[src/rtl/ssd_pkg.sv]
// Shared types, constants and helpers for the keypad/PmodSSD entry driver.
package ssd_pkg;

  typedef enum logic [1:0] {
    EMPTY = 2'd0,
    ONE   = 2'd1,
    TWO   = 2'd2
  } entry_state_t;

  localparam logic [6:0] SEG_BLANK = 7'b0000000;

  // Refresh-divider counter width; a quotient of 2 still needs one bit.
  function automatic int div_width(input int div);
    return (div > 2) ? $clog2(div) : 1;
  endfunction

  // Segment order {a,b,c,d,e,f,g}, active high.
  function automatic logic [6:0] hex_to_seg(input logic [3:0] h);
    logic [6:0] s;
    case (h)
      4'h0: s = 7'b1111110;
      4'h1: s = 7'b0110000;
      4'h2: s = 7'b1101101;
      4'h3: s = 7'b1111001;
      4'h4: s = 7'b0110011;
      4'h5: s = 7'b1011011;
      4'h6: s = 7'b1011111;
      4'h7: s = 7'b1110000;
      4'h8: s = 7'b1111111;
      4'h9: s = 7'b1111011;
      4'hA: s = 7'b1110111;
      4'hB: s = 7'b0011111;
      4'hC: s = 7'b1001110;
      4'hD: s = 7'b0111101;
      4'hE: s = 7'b1001111;
      default: s = 7'b1000111;
    endcase
    return s;
  endfunction

endpackage

[src/rtl/ssd_entry_driver_disp_ctrl.sv]
// Segment decoder with blanking; the segment register loads only on slot
// boundaries so the bus never changes apart from chip_sel.
module disp_ctrl
  import ssd_pkg::*;
(
  input  logic       clk,
  input  logic       rst,
  input  logic       load,
  input  logic [3:0] digit,
  input  logic       valid,
  output logic [6:0] seg
);

  logic [6:0] seg_q, seg_d;

  always_comb begin
    seg_d = seg_q;
    if (load) seg_d = valid ? hex_to_seg(digit) : SEG_BLANK;
  end

  always_ff @(posedge clk or posedge rst) begin
    if (rst) seg_q <= SEG_BLANK;
    else     seg_q <= seg_d;
  end

  assign seg = seg_q;

endmodule

[src/rtl/ssd_entry_driver.sv]
// Two-digit keypad entry buffer with a time-multiplexed 7-segment driver.
// Handshake: key_valid and clr are single-cycle strobes with no back-pressure.
module ssd_entry_driver
  import ssd_pkg::*;
#(
  parameter int clk_freq   = 125_000_000,
  parameter int refresh_hz = 1000
) (
  input  logic       clk,
  input  logic       rst,
  input  logic       key_valid,
  input  logic [3:0] key_code,
  input  logic       mode,
  input  logic       clr,
  output logic [6:0] seg,
  output logic       chip_sel,
  output logic [3:0] digit_l,
  output logic [3:0] digit_r,
  output logic       l_valid,
  output logic       r_valid,
  output logic [1:0] entry_state
);

  localparam int DIV = clk_freq / refresh_hz;
  localparam int CW  = div_width(DIV);
  localparam logic [CW-1:0] LAST = CW'(DIV - 1);

  logic [CW-1:0] cnt_q, cnt_d;
  logic          chip_sel_q, chip_sel_d;
  logic [3:0]    digit_l_q, digit_l_d, digit_r_q, digit_r_d;
  logic          l_valid_q, l_valid_d, r_valid_q, r_valid_d;
  logic          mode_q;
  entry_state_t  state_q, state_d;

  logic       wrap;
  logic       clear;
  logic [3:0] nxt_digit;
  logic       nxt_valid;

  always_comb begin
    wrap       = (cnt_q == LAST);
    cnt_d      = wrap ? '0 : cnt_q + 1'b1;
    chip_sel_d = wrap ? ~chip_sel_q : chip_sel_q;
    // The segment register is fed with the slot about to be selected.
    nxt_digit  = chip_sel_q ? digit_r_q : digit_l_q;
    nxt_valid  = chip_sel_q ? r_valid_q : l_valid_q;
  end

  always_comb begin
    clear     = clr | (mode != mode_q);
    digit_l_d = digit_l_q;
    digit_r_d = digit_r_q;
    l_valid_d = l_valid_q;
    r_valid_d = r_valid_q;
    state_d   = state_q;
    if (clear) begin
      l_valid_d = 1'b0;
      r_valid_d = 1'b0;
      state_d   = EMPTY;
    end else if (!mode) begin
      l_valid_d = 1'b0;
      state_d   = EMPTY;
      if (key_valid) begin
        digit_r_d = key_code;
        r_valid_d = 1'b1;
      end
    end else if (key_valid) begin
      case (state_q)
        EMPTY: begin
          digit_l_d = key_code;
          l_valid_d = 1'b1;
          state_d   = ONE;
        end
        ONE: begin
          digit_r_d = key_code;
          r_valid_d = 1'b1;
          state_d   = TWO;
        end
        default: begin
          // A third key starts a fresh entry; the old right digit stays hidden.
          digit_l_d = key_code;
          l_valid_d = 1'b1;
          r_valid_d = 1'b0;
          state_d   = ONE;
        end
      endcase
    end
  end

  always_ff @(posedge clk or posedge rst) begin
    if (rst) begin
      cnt_q      <= '0;
      chip_sel_q <= 1'b0;
      digit_l_q  <= '0;
      digit_r_q  <= '0;
      l_valid_q  <= 1'b0;
      r_valid_q  <= 1'b0;
      mode_q     <= 1'b0;
      state_q    <= EMPTY;
    end else begin
      cnt_q      <= cnt_d;
      chip_sel_q <= chip_sel_d;
      digit_l_q  <= digit_l_d;
      digit_r_q  <= digit_r_d;
      l_valid_q  <= l_valid_d;
      r_valid_q  <= r_valid_d;
      mode_q     <= mode;
      state_q    <= state_d;
    end
  end

  disp_ctrl u_disp_ctrl (
    .clk   (clk),
    .rst   (rst),
    .load  (wrap),
    .digit (nxt_digit),
    .valid (nxt_valid),
    .seg   (seg)
  );

  assign chip_sel    = chip_sel_q;
  assign digit_l     = digit_l_q;
  assign digit_r     = digit_r_q;
  assign l_valid     = l_valid_q;
  assign r_valid     = r_valid_q;
  assign entry_state = state_q;

endmodule

[config.mk]
export PLATFORM = asap7
export DESIGN_NAME = ssd_entry_driver
export DESIGN_NICKNAME = d
export VERILOG_FILES = /design/src/rtl/ssd_pkg.sv /design/src/rtl/ssd_entry_driver_disp_ctrl.sv /design/src/rtl/ssd_entry_driver.sv
export SDC_FILE = /design/constraint.sdc
export NUM_CORES = 1
export LEC_CHECK = 0
export BUFFER_PORTS_ARGS = -buffer_cell BUFx2_ASAP7_75t_R
export CORE_MARGIN = 1
export CORE_UTILIZATION = 46
export CORNER = TC
export CTS_CLUSTER_SIZE = 30
export DETAILED_ROUTE_END_ITERATION = 10
export PLACE_DENSITY = 0.76
export SLEW_MARGIN = 10
export SYNTH_ARGS = -nofsm -noshare
export SYNTH_HDL_FRONTEND = slang
export SYNTH_SLANG_ARGS = --single-unit
[constraint.sdc]
# times in ps, capacitances in fF
create_clock -name clk -period 480 [get_ports clk]
set_clock_uncertainty 5 [all_clocks]
set_input_delay 72 -clock clk [delete_from_list [all_inputs] [get_ports clk]]
set_output_delay 72 -clock clk [all_outputs]
set_load 2 [all_outputs]
---- Word-level counts from Yosys, hierarchy flattened ----
Memories as Yosys holds them, arrays and structs flattened.
Cells that the tools add are included.
operators by class
  add/sub/neg operators ................... 1
  equal/unequal tests ..................... 7
  muxes and demuxes ....................... 21
  bitwise gates (word level) .............. 4
  reductions and logical operators ........ 6
operator list
  kind                     number
  $mux W4                  5
  $add A17 B1 Y17 const B  1
  $eq A17 B17 Y1 const B   1
  $mux W17                 1
  $mux W1                  9
  $mux W2                  4
  $mux W7                  1
  $ne A3 B3 Y1 const B     2
  $reduce_and A2 Y1        2
  $reduce_and A4 Y1        1
  $ne A3 B2 Y1 const B     1
  $not A1 Y1               3
  $reduce_and A3 Y1        1
  $eq A2 B1 Y1 const B     1
  $logic_not A2 Y1         1
  $ne A2 B1 Y1 const B     1
  $pmux W1 S2              1
  $reduce_bool A2 Y1       1
  $ne A1 B1 Y1             1
  $or A1 B1 Y1             1
word-level totals
  register bits after elaboration ......... 38
  ROM bits ................................ 112
  input port bits ......................... 9
  word-level logic and storage cells ...... 49
  memories kept ........................... 1
memory list
  name              depth  bits a word  rd ports  clocked after Yosys merged registers in  write ports  RTL line       source
  (name not given)  16     7            1         0                                        0            ssd_pkg.sv:20  case (h)

---- Longest topological paths before layout ----
Gate-level depths: netlist (run 1).
  depth in word-level cells ............... 5
  gate-level depth with buffers ........... 7
  depth with buffers taken out ............ 5

---- Cells and area by module ----
Synthesis (run 1) repeated with hierarchy kept, for this count alone.
second synthesis, totals
  cell total of the unflattened synthesis .. 214
  area, all modules ....................... 30.851 um2
by module, submodules not included
  module            times used  cells each  area an instance (um2)
  ssd_entry_driver  1           151         22.876
  disp_ctrl         1           63          7.975

---- Worst setup path before layout (run 1) ----
OpenSTA, ideal clock, no wires.
  path kind ............................... flip-flop to flip-flop
  start point ............................. reg cnt_q[0]
  end point ............................... reg cnt_q[12]
  data arrival time ....................... 281.8 ps
  required time ........................... 448.2 ps
  path slack .............................. 166.4 ps
  cell stages (with the launch flop) ...... 7
  buffers on the path ..................... 1
  period minus slack after synthesis ...... 313.6 ps
  path through ............................ DFFASRHQNx1 OR5x1 OR4x1 BUFx3 OR4x1 OR2x2 XOR2x1
on the way
  word-level cells in the longest chain between the ends .. 2
RTL lines
  item                                                      RTL line                                        source
  start: declaration                                        ssd_entry_driver.sv:28                          logic [CW-1:0] cnt_q, cnt_d;
  start signal: assignment                                  ssd_entry_driver.sv:101                         cnt_q <= cnt_d;
  $add A17 B1 Y17 / $eq A17 B17 Y1 (equally long branches)  ssd_entry_driver.sv:42, ssd_entry_driver.sv:41
  $mux W17 (*)                                              ssd_entry_driver.sv:42                          cnt_d = wrap ? '0 : cnt_q + 1'b1;
  named net cnt_d[12]                                       ssd_entry_driver.sv:28
Mark *: on every way through the listed nets, which the timed path passes. The rest lies on a longest branch.
A chain may end at the register's enable or synchronous reset.

---- Worst setup path in the final report (run 1) ----
  start point ............................. reg cnt_q[0]
  end point ............................... reg u_disp_ctrl.seg_q[0] (netlist: u_disp_ctrl.seg[0])
on the way
  word-level cells in the longest chain between the ends .. 1
RTL lines
  item                    RTL line                          source
  $eq A17 B17 Y1          ssd_entry_driver.sv:41            wrap = (cnt_q == LAST);
  end signal: assignment  ssd_entry_driver_disp_ctrl.sv:23  else seg_q <= seg_d;
  end: declaration        ssd_entry_driver_disp_ctrl.sv:14  logic [6:0] seg_q, seg_d;
No other way between the ends.

==> results by group, run 1 <==
Floorplan
  • Initial core utilization: between 40% and 50%
  • I/O pin total: 29
  • Die footprint: around 100 µm²
  • Die width: 10.14 µm
  • Number of rows created at floorplan: 29
  • Die span in y: between 10 and 15 µm
  • Placeable core area: 63.42 µm²

Global routing
  • Wire length of the first global-routing pass: 852 µm
  • Global routing usage summed across all routing layers: 6.401%
  • Vias in the first global route: 1,937
  • Largest net degree at the start of global routing: 39
  • Overflow left after global routing: 0

Timing
  • Slew headroom: between 60% and 70%
  • Final Slew Violations: 0
  • Shortest clock period the worst path allows after layout: approximately 330 ps
  • Post-route fraction of the period consumed by the critical path: a little under 70%
  • Highest Clock Rate: ~3000 MHz
  • Measured slew at the worst slew-check pin: between 100 and 150 ps
  • Endpoints failing setup: 0
  • PnR worst setup slack: ~150 ps
  • Setup TNS after final layout: 0 ps
  • Final-report hold violation count: 0
  • Unrepaired setup endpoints after global routing: false

Logic synthesis
  • Mean area per synthesized cell: approximately 0.14 µm²
  • Seq/Total Area, Yosys: between 40% and 50%
  • Area share of the leading cell type in the synthesized netlist: a little under half
  • Total standard cell area after synthesis: 30.50 µm²
  • Register bit count reported by yosys: 38
  • Synthesized instance count: approximately 210
  • Post-synth cell types: 29
  • Ys Warns: 1
  • Post-synthesis cell type with the largest combined area: DFFASRHQNx1_ASAP7_75t_R
  • Largest cells by area after synthesis: DFFASRHQNx1_ASAP7_75t_R 47%, AO21x1_ASAP7_75t_R 5.4%, OA21x2_ASAP7_75t_R 5.4%

Detailed routing
  • Total via count after detailed routing: just over 2,000
  • Highest metal layer used by the detailed router: M5
  • Routed Wire Length: about 480 µm
  • Wire length on M2: 198 µm
  • Post-route ant nets: 0
  • First-pass detailed-route iteration total: 3
  • Total M3 wirelength after detailed routing: between 200 and 250 µm
  • M4 layer wire length in the routed design: about 44 µm
  • Number of vias per cell after detailed routing: around 6
  • # DRC: 0
  • Routed WL per cell: between 1 and 1.5 µm
  • First DRT Iteration DRCs: 28

Power
  • Power density relative to cell area: roughly 4800 nW/µm²
  • Reported leakage power: between 20 and 25 nW
  • Maximum vdd drop: a little over 0.001 V

Cells and area
  • Layout net count: 287
  • Layout cell share with drive strength beyond 1: 29.14%
  • Filler Cells Inserted: 371
  • Most frequent cells in the layout: 38 x DFFASRHQNx1_ASAP7_75t_R, 38 x TIEHIx1_ASAP7_75t_R, 35 x BUFx2_ASAP7_75t_R
  • Ant. Diodes: 0
  • P&R area growth vs syn: 17.97%

Clock network
  • Number of clock sinks: 38
  • Post-CTS Hold Fix Bufs: 0
  • Cts bufs inserted: 5
  • Worst-skew pair later-pin latency: 52 ps
  • Number of H-tree branching levels: 2
  • Post-CTS repair timing setup buffer count: 0
  • Clock-pin slew on the worst setup and hold paths: between 30 and 40 ps
  • CTS tree: built
  • Deepest clock path buffer count: 2
  • CTS Root Cell: BUFx2_ASAP7_75t_R
  • CTS resizes: 0

Placed design
  • HPWL after DPL: roughly 360 µm
  • Place WS: around 150 ps
  • Routability Congestion: between 0.5 and 0.6
  • Count of port buffers added during placement: 28

Setup path
  • Path type of the worst setup path: flip-flop to flip-flop
  • Library cell appearing most often on the critical path: AND5x1_ASAP7_75t_R
  • Cell chain of the critical path: NOR3x1 -> AND5x1 -> AND5x1 -> BUFx3 -> AND3x1 -> AO21x1
  • Slowest cell on the critical path: DFFASRHQNx1_ASAP7_75t_R
  • Number of buffers and inverters on the critical path: 1
  • Stage delay of the slowest cell on the critical path: between 80 and 90 ps
  • Crit path DAT: roughly 360 ps
  • Reg-to-reg critical path startpoint: cnt_q[0]
  • Critical Path RT: approximately 500 ps
  • Startpoint of the worst setup timing path: cnt_q[0]
  • Worst Path Max Fanout: 20
  • Kind of end point of the critical path: flip-flop
  • Kind of cell adding the most delay to the critical path: simple AND/OR/NAND/NOR gates
  • Crit start category: flip-flop

Run
  • Number of maximum-capacitance constraint violations: 0

Hold path
  • Worst min-delay path category: input pin to flip-flop
  • Launch instance of the worst min-delay path: mode

Status
  • Outcome: complete, no violations
==> where the power goes <==
part,internal [W],switching (W),total (W)
logic,0.0000259,0.0000294,0.0000553
registers,0.0000678,0.00000505,0.0000728
clock network,0.0000147,0.0000283,0.0000430
total,0.000108,0.0000627,0.000171
==> cell families (layout without fill, tap and decap cells) <==
kind of cell             Yosys count  count (layout)  share of synthesized area [%]
AND/OR/NAND/NOR                   70              70                          21.85
AO/OA/AOI/OAI                     49              49                          16.16
flip-flops                        38              38                          47.23
buffers and inverters             37              67                          6.166
XOR/XNOR                          15              15                          8.031
adder cells (fa/ha/maj)            1               1                         0.4302
other                              1              38                         0.1434
==> final cells by class <==
class / instances / area [µm²] / area share [%]
flip-flops and latches: 38 / 14.41 / 40.03
multi-input cells: 135 / 14.17 / 39.38
repair buffers: 30 / 2.216 / 6.159
well taps: 58 / 1.691 / 4.700
tie cells: 38 / 1.662 / 4.619
inverters: 30 / 1.327 / 3.687
clock buffers: 7 / 0.5103 / 1.418
==> worst register-to-register path, stage delays in order, from the launching register on <==
cell,delay (ps)
DFFASRHQNx1_ASAP7_75t_R,85
NOR3x1_ASAP7_75t_R,34
AND5x1_ASAP7_75t_R,46
AND5x1_ASAP7_75t_R,42
BUFx3_ASAP7_75t_R,44
AND3x1_ASAP7_75t_R,42
AO21x1_ASAP7_75t_R,19
==> registers in the layout, indices dropped and copies added, names as in the netlist <==
signal,cells
digit_l,4
entry_state,2
digit_r,4
chip_sel,1
r_valid,1
cnt_q,17
mode_q,1
l_valid,1
u_disp_ctrl.seg,7
==> metrics by stage <==
stage	area [µm²]	hold WS [ps]	instances	power, W	util [%]
6_report	35.98	19.56	336	0.0001711	56.74
5_1_grt	35.98	13.58	336	0.0001788	56.74
4_1_cts	35.98	16.90	336	0.0001724	56.74
3_5_place_dp	35.47	55.55	329	0.0001302	55.93
3_3_place_gp	35.47	54.09	329	0.0001298	55.93
2_1_floorplan	32.12	51.97	248	0.0001196	-
==> cells in the mapped netlist, drive strengths merged <==
cell type,count
DFFASRHQN,38
INV,30
AO21,19
NOR2,16
OA21,16
OR4,14
NAND2,10
OR3,9
XOR2,8
AND2,7
BUF,7
XNOR2,7
AOI21,6
OA211,5
AND4,4
AND5,4
AND3,3
OAI21,2
AO32,1
MAJ,1
NOR3,1
OR2,1
OR5,1
TIEHI,1
==> metal layers <==
layer  up-vias  global-route usage (%)
M1         804                       -
M2        1153                   14.85
M3          98                   11.98
M4          12                   2.920
M5           0                   1.691
M6           0                       0
M7           -                       0
==> final timing paths <==
check	end	slack (ps)	cells past startpoint
worst max-delay path	u_disp_ctrl.seg[0]	148	6
worst min-delay path	mode_q	20	1
worst max register to register	u_disp_ctrl.seg[0]	148	6
worst min register to register	cnt_q[0]	56	0
max in group asynchronous	cnt_q[12]	390	3
min in group asynchronous	mode_q	49	3
Note: power is estimated with default switching activity, not from simulation.
==> run 2: changes to the inputs <==
--- a/config.mk
+++ b/config.mk
@@ -5,6 +5,7 @@
 export SDC_FILE = /design/constraint.sdc
 export NUM_CORES = 1
 export LEC_CHECK = 0
+export ABC_AREA = 1
 export BUFFER_PORTS_ARGS = -buffer_cell BUFx2_ASAP7_75t_R
 export CORE_MARGIN = 1
 export CORE_UTILIZATION = 46
==> constraint.sdc (replaced) <==
# times in ps, capacitances in fF
create_clock -name clk -period 320 [get_ports clk]
set_clock_uncertainty 5 [all_clocks]
set_input_delay 48 -clock clk [delete_from_list [all_inputs] [get_ports clk]]
set_output_delay 48 -clock clk [all_outputs]
set_load 2 [all_outputs]
==> run 2 against run 1 <==
  * Global-route usage fell by 0.20 points
  * Sequential share of layout area fell by 5.4 points
  * First-iteration DRC count grew 18%
  * Area after synthesis rose by 16%
  * Flip-flop and latch count unchanged
  * Register-to-register slack got worse by 110 ps
  * Worst setup slack worse by 110 ps
  * Cell count is 18% higher
  * Core utilization shrank 1.4 points
  * Largest power group unchanged
==> results by group, run 2 <==
Cells and area
  • P&R area growth vs syn: 17.83% (was 17.97%)
  • Register with the most flip-flops: cnt_q (unchanged)
  • Layout cell share with drive strength beyond 1: 22.82% (was 29.14%)
  • Most frequent cells in the layout: 42 x INVx1_ASAP7_75t_R, 38 x DFFASRHQNx1_ASAP7_75t_R, 38 x TIEHIx1_ASAP7_75t_R (was 38 x DFFASRHQNx1_ASAP7_75t_R, 38 x TIEHIx1_ASAP7_75t_R, 35 x BUFx2_ASAP7_75t_R)
  • Filler Cells Inserted: 403 (was 371)
  • Most common library cell in the layout ignoring fill and taps: INVx1_ASAP7_75t_R
  • Layout net count: 341 (was 287)
  • Ant. Diodes: 0 (unchanged)
  • Flip-flop count of the largest register after layout: 17 (unchanged)

Floorplan
  • Initial core utilization: 46.93% (was 48.09%)
  • Die span in y: 10.75 µm (was 10.14 µm)
  • Die width: 10.75 µm (was 10.14 µm)
  • Die footprint: 115.6 µm² (was 102.9 µm²)
  • Placeable core area: 75.12 µm² (was 63.42 µm²)
  • Number of rows created at floorplan: 32 (was 29)
  • I/O pin total: 29 (unchanged)

Power
  • Total power draw: 0.0002874 W (was 0.0001711 W)
  • Maximum vdd drop: 0.002068 V (was 0.001018 V)
  • Power density relative to cell area: 6918 nW/µm² (was 4756 nW/µm²)
  • Reported leakage power: 28.69 nW (was 24.74 nW)

Timing
  • Unrepaired setup endpoints after global routing: false (unchanged)
  • Slew headroom: 63.22% (was 63.87%)
  • Post-route fraction of the period consumed by the critical path: 89.13% (was 69.08%)
  • Final-report hold violation count: 0 (unchanged)
  • Setup TNS after final layout: 0 ps (unchanged)
  • Endpoints failing setup: 0 (unchanged)
  • Final Slew Violations: 0 (unchanged)
  • Shortest clock period the worst path allows after layout: 285.2 ps (was 331.6 ps)
  • Measured slew at the worst slew-check pin: 117.7 ps (was 115.6 ps)
  • Highest Clock Rate: 3506 MHz (was 3016 MHz)

Detailed routing
  • First DRT Iteration DRCs: 33 (was 28)
  • # DRC: 0 (unchanged)
  • Routed Wire Length: 541 µm (was 481 µm)
  • First-pass detailed-route iteration total: 2 (was 3)
  • Post-route ant nets: 0 (unchanged)
  • Routed WL per cell: 1.363 µm (was 1.432 µm)
  • Total via count after detailed routing: 2,273 (was 2,067)
  • Number of vias per cell after detailed routing: 5.725 (was 6.152)

Global routing
  • Wire length of the first global-routing pass: 923 µm (was 852 µm)
  • Vias in the first global route: 2,141 (was 1,937)
  • Overflow left after global routing: 0 (unchanged)
  • Largest net degree at the start of global routing: 39 (unchanged)
  • Global routing usage summed across all routing layers: 6.206% (was 6.401%)

Placed design
  • Count of port buffers added during placement: 28 (unchanged)
  • HPWL after DPL: 432.4 µm (was 360.6 µm)
  • Routability Congestion: 0.5636 (was 0.5389)

Setup path
  • Kind of end point of the critical path: flip-flop (unchanged)
  • Startpoint of the worst setup timing path: cnt_q[9] (was cnt_q[0])
  • Critical Path RT: 353 ps (was 511 ps)
  • Worst Path Max Fanout: 10 (was 20)
  • Path type of the worst setup path: flip-flop to flip-flop (unchanged)
  • Crit path DAT: 318 ps (was 363 ps)
  • Crit start category: flip-flop (unchanged)
  • Reg-to-reg critical path startpoint: cnt_q[9] (was cnt_q[0])

Hold path
  • Worst min-delay path category: input pin to flip-flop (unchanged)
  • Launch instance of the worst min-delay path: mode (unchanged)

Logic synthesis
  • Area share of the leading cell type in the synthesized netlist: 40.86% (was 47.23%)
  • Synthesized instance count: 259 (was 211)
  • Total standard cell area after synthesis: 35.25 µm² (was 30.50 µm²)
  • Post-synth cell types: 28 (was 29)
  • Seq/Total Area, Yosys: 40.86% (was 47.23%)
  • Top FF cell, synth: DFFASRHQNx1_ASAP7_75t_R (unchanged)
  • Post-synthesis cell type with the largest combined area: DFFASRHQNx1_ASAP7_75t_R (unchanged)
  • Share of async-settable or async-resettable flops after synthesis: 100.0% (unchanged)
  • Largest cells by area after synthesis: DFFASRHQNx1_ASAP7_75t_R 41%, NOR2x1_ASAP7_75t_R 7.9%, NAND2x1_ASAP7_75t_R 7.7% (was DFFASRHQNx1_ASAP7_75t_R 47%, AO21x1_ASAP7_75t_R 5.4%, OA21x2_ASAP7_75t_R 5.4%)
  • Commonest cells in the synthesized netlist: 42 x INVx1_ASAP7_75t_R, 38 x DFFASRHQNx1_ASAP7_75t_R, 32 x NOR2x1_ASAP7_75t_R (was 38 x DFFASRHQNx1_ASAP7_75t_R, 29 x INVx1_ASAP7_75t_R, 19 x AO21x1_ASAP7_75t_R)
  • Ys Warns: 1 (unchanged)
  • Register bit count reported by yosys: 38 (unchanged)
  • Mean area per synthesized cell: 0.1361 µm² (was 0.1446 µm²)
  • Library cell with the highest instance count after synthesis: INVx1_ASAP7_75t_R (was DFFASRHQNx1_ASAP7_75t_R)

Clock network
  • Worst-skew pair later-pin latency: 54 ps (was 52 ps)
  • Clock-pin slew on the worst setup and hold paths: 37 ps (was 31 ps)
  • CTS Root Cell: BUFx2_ASAP7_75t_R (unchanged)
  • Deepest clock path buffer count: 2 (unchanged)
  • CTS tree: built (unchanged)
  • CTS resizes: 0 (unchanged)
  • Post-CTS repair timing setup buffer count: 0 (unchanged)
  • Cts bufs inserted: 5 (unchanged)
  • Number of clock sinks: 38 (unchanged)
  • Number of H-tree branching levels: 2 (unchanged)
  • Post-CTS Hold Fix Bufs: 1 (was 0)

Status
  • Outcome: complete, no violations (unchanged)

Run
  • Number of maximum-capacitance constraint violations: 0 (unchanged)
## run 2: cell types whose count changed in the layout (fill, tap and decap cells not counted), moves of 9 or more
| cell | before | now |
|---|---|---|
| OAI21x1_ASAP7_75t_R | 2 | 23 |
| OR4x1_ASAP7_75t_R | 14 | 0 |
| INVx1_ASAP7_75t_R | 29 | 42 |
| OA21x2_ASAP7_75t_R | 16 | 7 |
| NAND2x1_ASAP7_75t_R | 10 | 31 |
| NOR2x1_ASAP7_75t_R | 15 | 32 |
## run 2: metal layers
layer	routed length (µm)	GRT usage, %	part of all wire (%)
M4	45	2.331	8.3
M6	0	0	0
M3	265	12.41	49
M5	12	2.013	2.2
M7	0	0	0
M2	218	13.66	40
## run 2: power breakdown
part	switching, W	leakage, nW	internal (W)	total [W]
clock network	0.0000479	0.989	0.0000409	0.0000888
logic	0.0000630	21.8	0.0000324	0.0000954
registers	0.00000427	5.90	0.0000990	0.000103
## run 2: cell families after synthesis
group	after synthesis	share of synthesized area, %
flops	38	40.86
buf+inv	49	7.279
other cells	1	0.1241
xor+xnor	11	5.004
compound gates	59	18.73
simple gates	101	28.00
## run 2: layout make-up
| type | count | area, µm² | share of cell area (%) |
|---|---|---|---|
| inverters | 45 | 2.012 | 4.844 |
| tie cells | 38 | 1.662 | 4.001 |
| repair buffers | 33 | 2.522 | 6.072 |
| clock buffers | 7 | 0.7436 | 1.790 |
| clock inverters | 1 | 0.08748 | 0.2106 |
| flip-flops and latches | 38 | 14.41 | 34.68 |
| multi-input cells | 171 | 18.24 | 43.91 |
| well taps | 64 | 1.866 | 4.493 |
## run 2: critical path, stage by stage (launching register included)
cell	delay (ps)
DFFASRHQNx1_ASAP7_75t_R	85
NAND2x1_ASAP7_75t_R	26
NOR2x1_ASAP7_75t_R	23
NAND3x2_ASAP7_75t_R	38
NOR2x2_ASAP7_75t_R	45
XOR2x2_ASAP7_75t_R	45
## run 2: metrics by stage
step	cell area, µm²	cells	hold slack, ps	utilization [%]	setup WS, ps
2_1_floorplan	36.87	296	32.62	-	49.11
3_3_place_gp	40.63	388	45.35	54.10	40.96
3_5_place_dp	40.63	388	45.62	54.10	36.70
4_1_cts	41.54	397	3.163	55.30	33.94
5_1_grt	41.54	397	1.029	55.30	22.22
6_report	41.54	397	4.211	55.30	34.78
## run 2: path summary, 6_finish.rpt
path	endpoint	slack, ps	depth (start not counted)
worst max register to register	chip_sel	35	5
worst min register to register	cnt_q[0]	45	0
min in group asynchronous	digit_r[0]	20	3
max in group asynchronous	u_disp_ctrl.seg[5]	255	3
worst max-delay path	chip_sel	35	5
worst min-delay path	mode_q	4	2
==> run 3: changes to the inputs <==
--- a/config.mk
+++ b/config.mk
@@ -10,6 +10,7 @@
 export CORE_MARGIN = 1
 export CORE_UTILIZATION = 46
 export CORNER = TC
+export CTS_BUF_LIST = BUFx8_ASAP7_75t_R
 export CTS_CLUSTER_SIZE = 30
 export DETAILED_ROUTE_END_ITERATION = 10
 export PLACE_DENSITY = 0.76
==> run 3 against run 2 <==
  * Power is 9.7% higher
  * Clock power is 31% higher
  * Design area is 0.88% higher
  * Hold slack better by 13 ps
  * Largest cell class unchanged
  * Global-route usage is 0.076 points higher
  * Register-to-register slack better by 5 ps
  * Maximum frequency is 1.8% higher
  * Non-clock buffer count stayed put
  * First-iteration DRC count is 21% higher
  * Largest power group is now clock
  * Count of clock-buffer cells in the layout is 1 lower
  * Core utilization is 0.49 points higher
  * Via count is 1.1% lower
==> results by group, run 3 (synthesis results as in run 2) <==
Clock network
  • Deepest clock path buffer count: 2 (unchanged)
  • Clock-pin slew on the worst setup and hold paths: 16 ps (was 37 ps)
  • CTS Root Cell: BUFx8_ASAP7_75t_R (was BUFx2_ASAP7_75t_R)
  • Number of clock sinks: 38 (unchanged)
  • CTS resizes: 0 (unchanged)
  • Number of H-tree branching levels: 2 (unchanged)
  • CTS tree: built (unchanged)
  • Post-CTS repair timing setup buffer count: 0 (unchanged)
  • Cts bufs inserted: 5 (unchanged)
  • Worst-skew pair later-pin latency: 48 ps (was 54 ps)

Floorplan
  • Die width: 10.75 µm (unchanged)
  • I/O pin total: 29 (unchanged)
  • Die span in y: 10.75 µm (unchanged)
  • Initial core utilization: 46.93% (unchanged)
  • Number of rows created at floorplan: 32 (unchanged)
  • Placeable core area: 75.12 µm² (unchanged)
  • Die footprint: 115.6 µm² (unchanged)

Power
  • Switching Fraction: 37.09% (was 40.05%)
  • Reported leakage power: 29.28 nW (was 28.69 nW)
  • Net load switching power: 0.0001170 W (was 0.0001151 W)
  • Power density relative to cell area: 7526 nW/µm² (was 6918 nW/µm²)
  • Logic pwr share: 30.2% (was 33.2%)
  • Proportion of power drawn by flip-flops and latches: 33.1% (was 35.9%)
  • Total power draw: 0.0003154 W (was 0.0002874 W)
  • Clock share of power: 36.7% (was 30.9%)
  • Maximum vdd drop: 0.003089 V (was 0.002068 V)
  • P_int: 0.0001984 W (was 0.0001723 W)

Timing
  • Highest Clock Rate: 3568 MHz (was 3506 MHz)
  • Post-route fraction of the period consumed by the critical path: 87.59% (was 89.13%)
  • Final-report hold violation count: 0 (unchanged)
  • Measured slew at the worst slew-check pin: 115.5 ps (was 117.7 ps)
  • Setup TNS after final layout: 0 ps (unchanged)
  • Endpoints failing setup: 0 (unchanged)
  • Unrepaired setup endpoints after global routing: false (unchanged)
  • Final Slew Violations: 0 (unchanged)
  • Hold slack: 16.87 ps (was 4.211 ps)
  • Slew headroom: 63.91% (was 63.22%)
  • Shortest clock period the worst path allows after layout: 280.3 ps (was 285.2 ps)

Global routing
  • Wire length of the first global-routing pass: 923 µm (unchanged)
  • Largest net degree at the start of global routing: 39 (unchanged)
  • Vias in the first global route: 2,117 (was 2,141)
  • Overflow left after global routing: 0 (unchanged)
  • Global routing usage summed across all routing layers: 6.282% (was 6.206%)

Setup path
  • Worst Path Max Fanout: 10 (unchanged)
  • Kind of end point of the critical path: flip-flop (unchanged)
  • Stage delay of the slowest cell on the critical path: 78 ps (was 85 ps)
  • Path type of the worst setup path: flip-flop to flip-flop (unchanged)
  • Destination of the worst register-to-register timing path: chip_sel (unchanged)
  • Setup slack on the worst flop-to-flop path: 40 ps (was 35 ps)
  • Crit start category: flip-flop (unchanged)
  • Slowest cell on the critical path: DFFASRHQNx1_ASAP7_75t_R (unchanged)
  • Length in cells of the worst reg-to-reg path: 5 (unchanged)
  • Reg-to-reg critical path startpoint: cnt_q[9] (unchanged)
  • Critical Path RT: 346 ps (was 353 ps)
  • Cell chain of the critical path: NAND2x1 -> NOR2x1 -> NAND3x2 -> NOR2x2 -> XOR2x2 (unchanged)
  • Crit path DAT: 306 ps (was 318 ps)

Detailed routing
  • First-pass detailed-route iteration total: 2 (unchanged)
  • Post-route ant nets: 0 (unchanged)
  • # DRC: 0 (unchanged)
  • Number of vias per cell after detailed routing: 5.660 (was 5.725)
  • Routed WL per cell: 1.365 µm (was 1.363 µm)
  • Total via count after detailed routing: 2,247 (was 2,273)
  • First DRT Iteration DRCs: 40 (was 33)
  • Routed Wire Length: 542 µm (was 541 µm)

Cells and area
  • Layout cell share with drive strength beyond 1: 22.82% (unchanged)
  • Most frequent cells in the layout: 42 x INVx1_ASAP7_75t_R, 38 x DFFASRHQNx1_ASAP7_75t_R, 38 x TIEHIx1_ASAP7_75t_R (unchanged)
  • Register with the most flip-flops: cnt_q (unchanged)
  • Most common library cell in the layout ignoring fill and taps: INVx1_ASAP7_75t_R (unchanged)
  • P&R area growth vs syn: 18.86% (was 17.83%)
  • Final Cell Area: 41.90 µm² (was 41.54 µm²)
  • Number of cells in the finished layout apart from fillers: 397 (unchanged)
  • Layout net count: 341 (unchanged)
  • Flip-flop count of the largest register after layout: 17 (unchanged)
  • Ant. Diodes: 0 (unchanged)

Placed design
  • Count of port buffers added during placement: 28 (unchanged)
  • Routability Congestion: 0.5636 (unchanged)
  • HPWL after DPL: 432.4 µm (unchanged)
  • Cell count after placement: 388 (unchanged)
  • Placed instance area: 40.63 µm² (unchanged)

Hold path
  • Worst min-delay path category: input pin to flip-flop (unchanged)
  • Cells on Worst Hold Path: 2 (unchanged)
  • Launch instance of the worst min-delay path: mode (unchanged)
  • Worst hold path endpoint: mode_q (unchanged)

Run
  • Number of maximum-capacitance constraint violations: 0 (unchanged)

Status
  • Outcome: complete, no violations (unchanged)
## run 3: stage by stage
stage          worst slack, ps  utilization, %
2_1_floorplan            49.11               -
3_3_place_gp             40.96           54.10
3_5_place_dp             36.70           54.10
4_1_cts                  37.65           55.78
5_1_grt                  26.95           55.78
6_report                 39.70           55.78
## run 3: power groups by stage
| stage | clock (W) | combinational (W) | sequential, W |
|---|---|---|---|
| after floorplan | 0 | 0.0000777 | 0.000106 |
| after global placement | 0 | 0.0000948 | 0.000106 |
| after detailed placement | 0 | 0.0000955 | 0.000107 |
| after CTS | 0.000117 | 0.0000958 | 0.000104 |
| after global routing | 0.000121 | 0.000101 | 0.000105 |
| final | 0.000116 | 0.0000954 | 0.000104 |
## run 3: worst max path at each step
stage | from | endpoint | slack [ps]
floorplan | chip_sel | u_disp_ctrl.seg[0] | 49
global placement | cnt_q[4] | cnt_q[13] | 41
detailed placement | cnt_q[9] | cnt_q[13] | 37
CTS | cnt_q[9] | cnt_q[13] | 38
global route | cnt_q[9] | cnt_q[13] | 27
finish | cnt_q[9] | chip_sel | 40
## run 3: area by class of cell
type,instances,area (µm²)
clock buffers,6,1.050
clock inverters,2,0.1458
fillers,402,33.21
inverters,45,2.012
multi-input cells,171,18.24
flip-flops and latches,38,14.41
well taps,64,1.866
tie cells,38,1.662
repair buffers,33,2.522
## run 3: worst max-delay path, delay by kind of cell (launching register included)
family	cells	cell delay, ps
simple gates	4	131
flops	1	78
xor+xnor	1	45
## run 3: per-layer routing
layer	routed length, µm	GRT usage, %	vias to the layer above
M7	0	0	-
M5	13	2.013	0
M4	57	2.762	14
M1	-	-	928
M3	259	12.10	102
M6	0	0	0
M2	210	14.02	1203
## run 3: what timing repair did
action,in CTS,in global routing
endpoints found under the hold margin,1,0
hold buffers,1,0
setup endpoints to repair,0,0
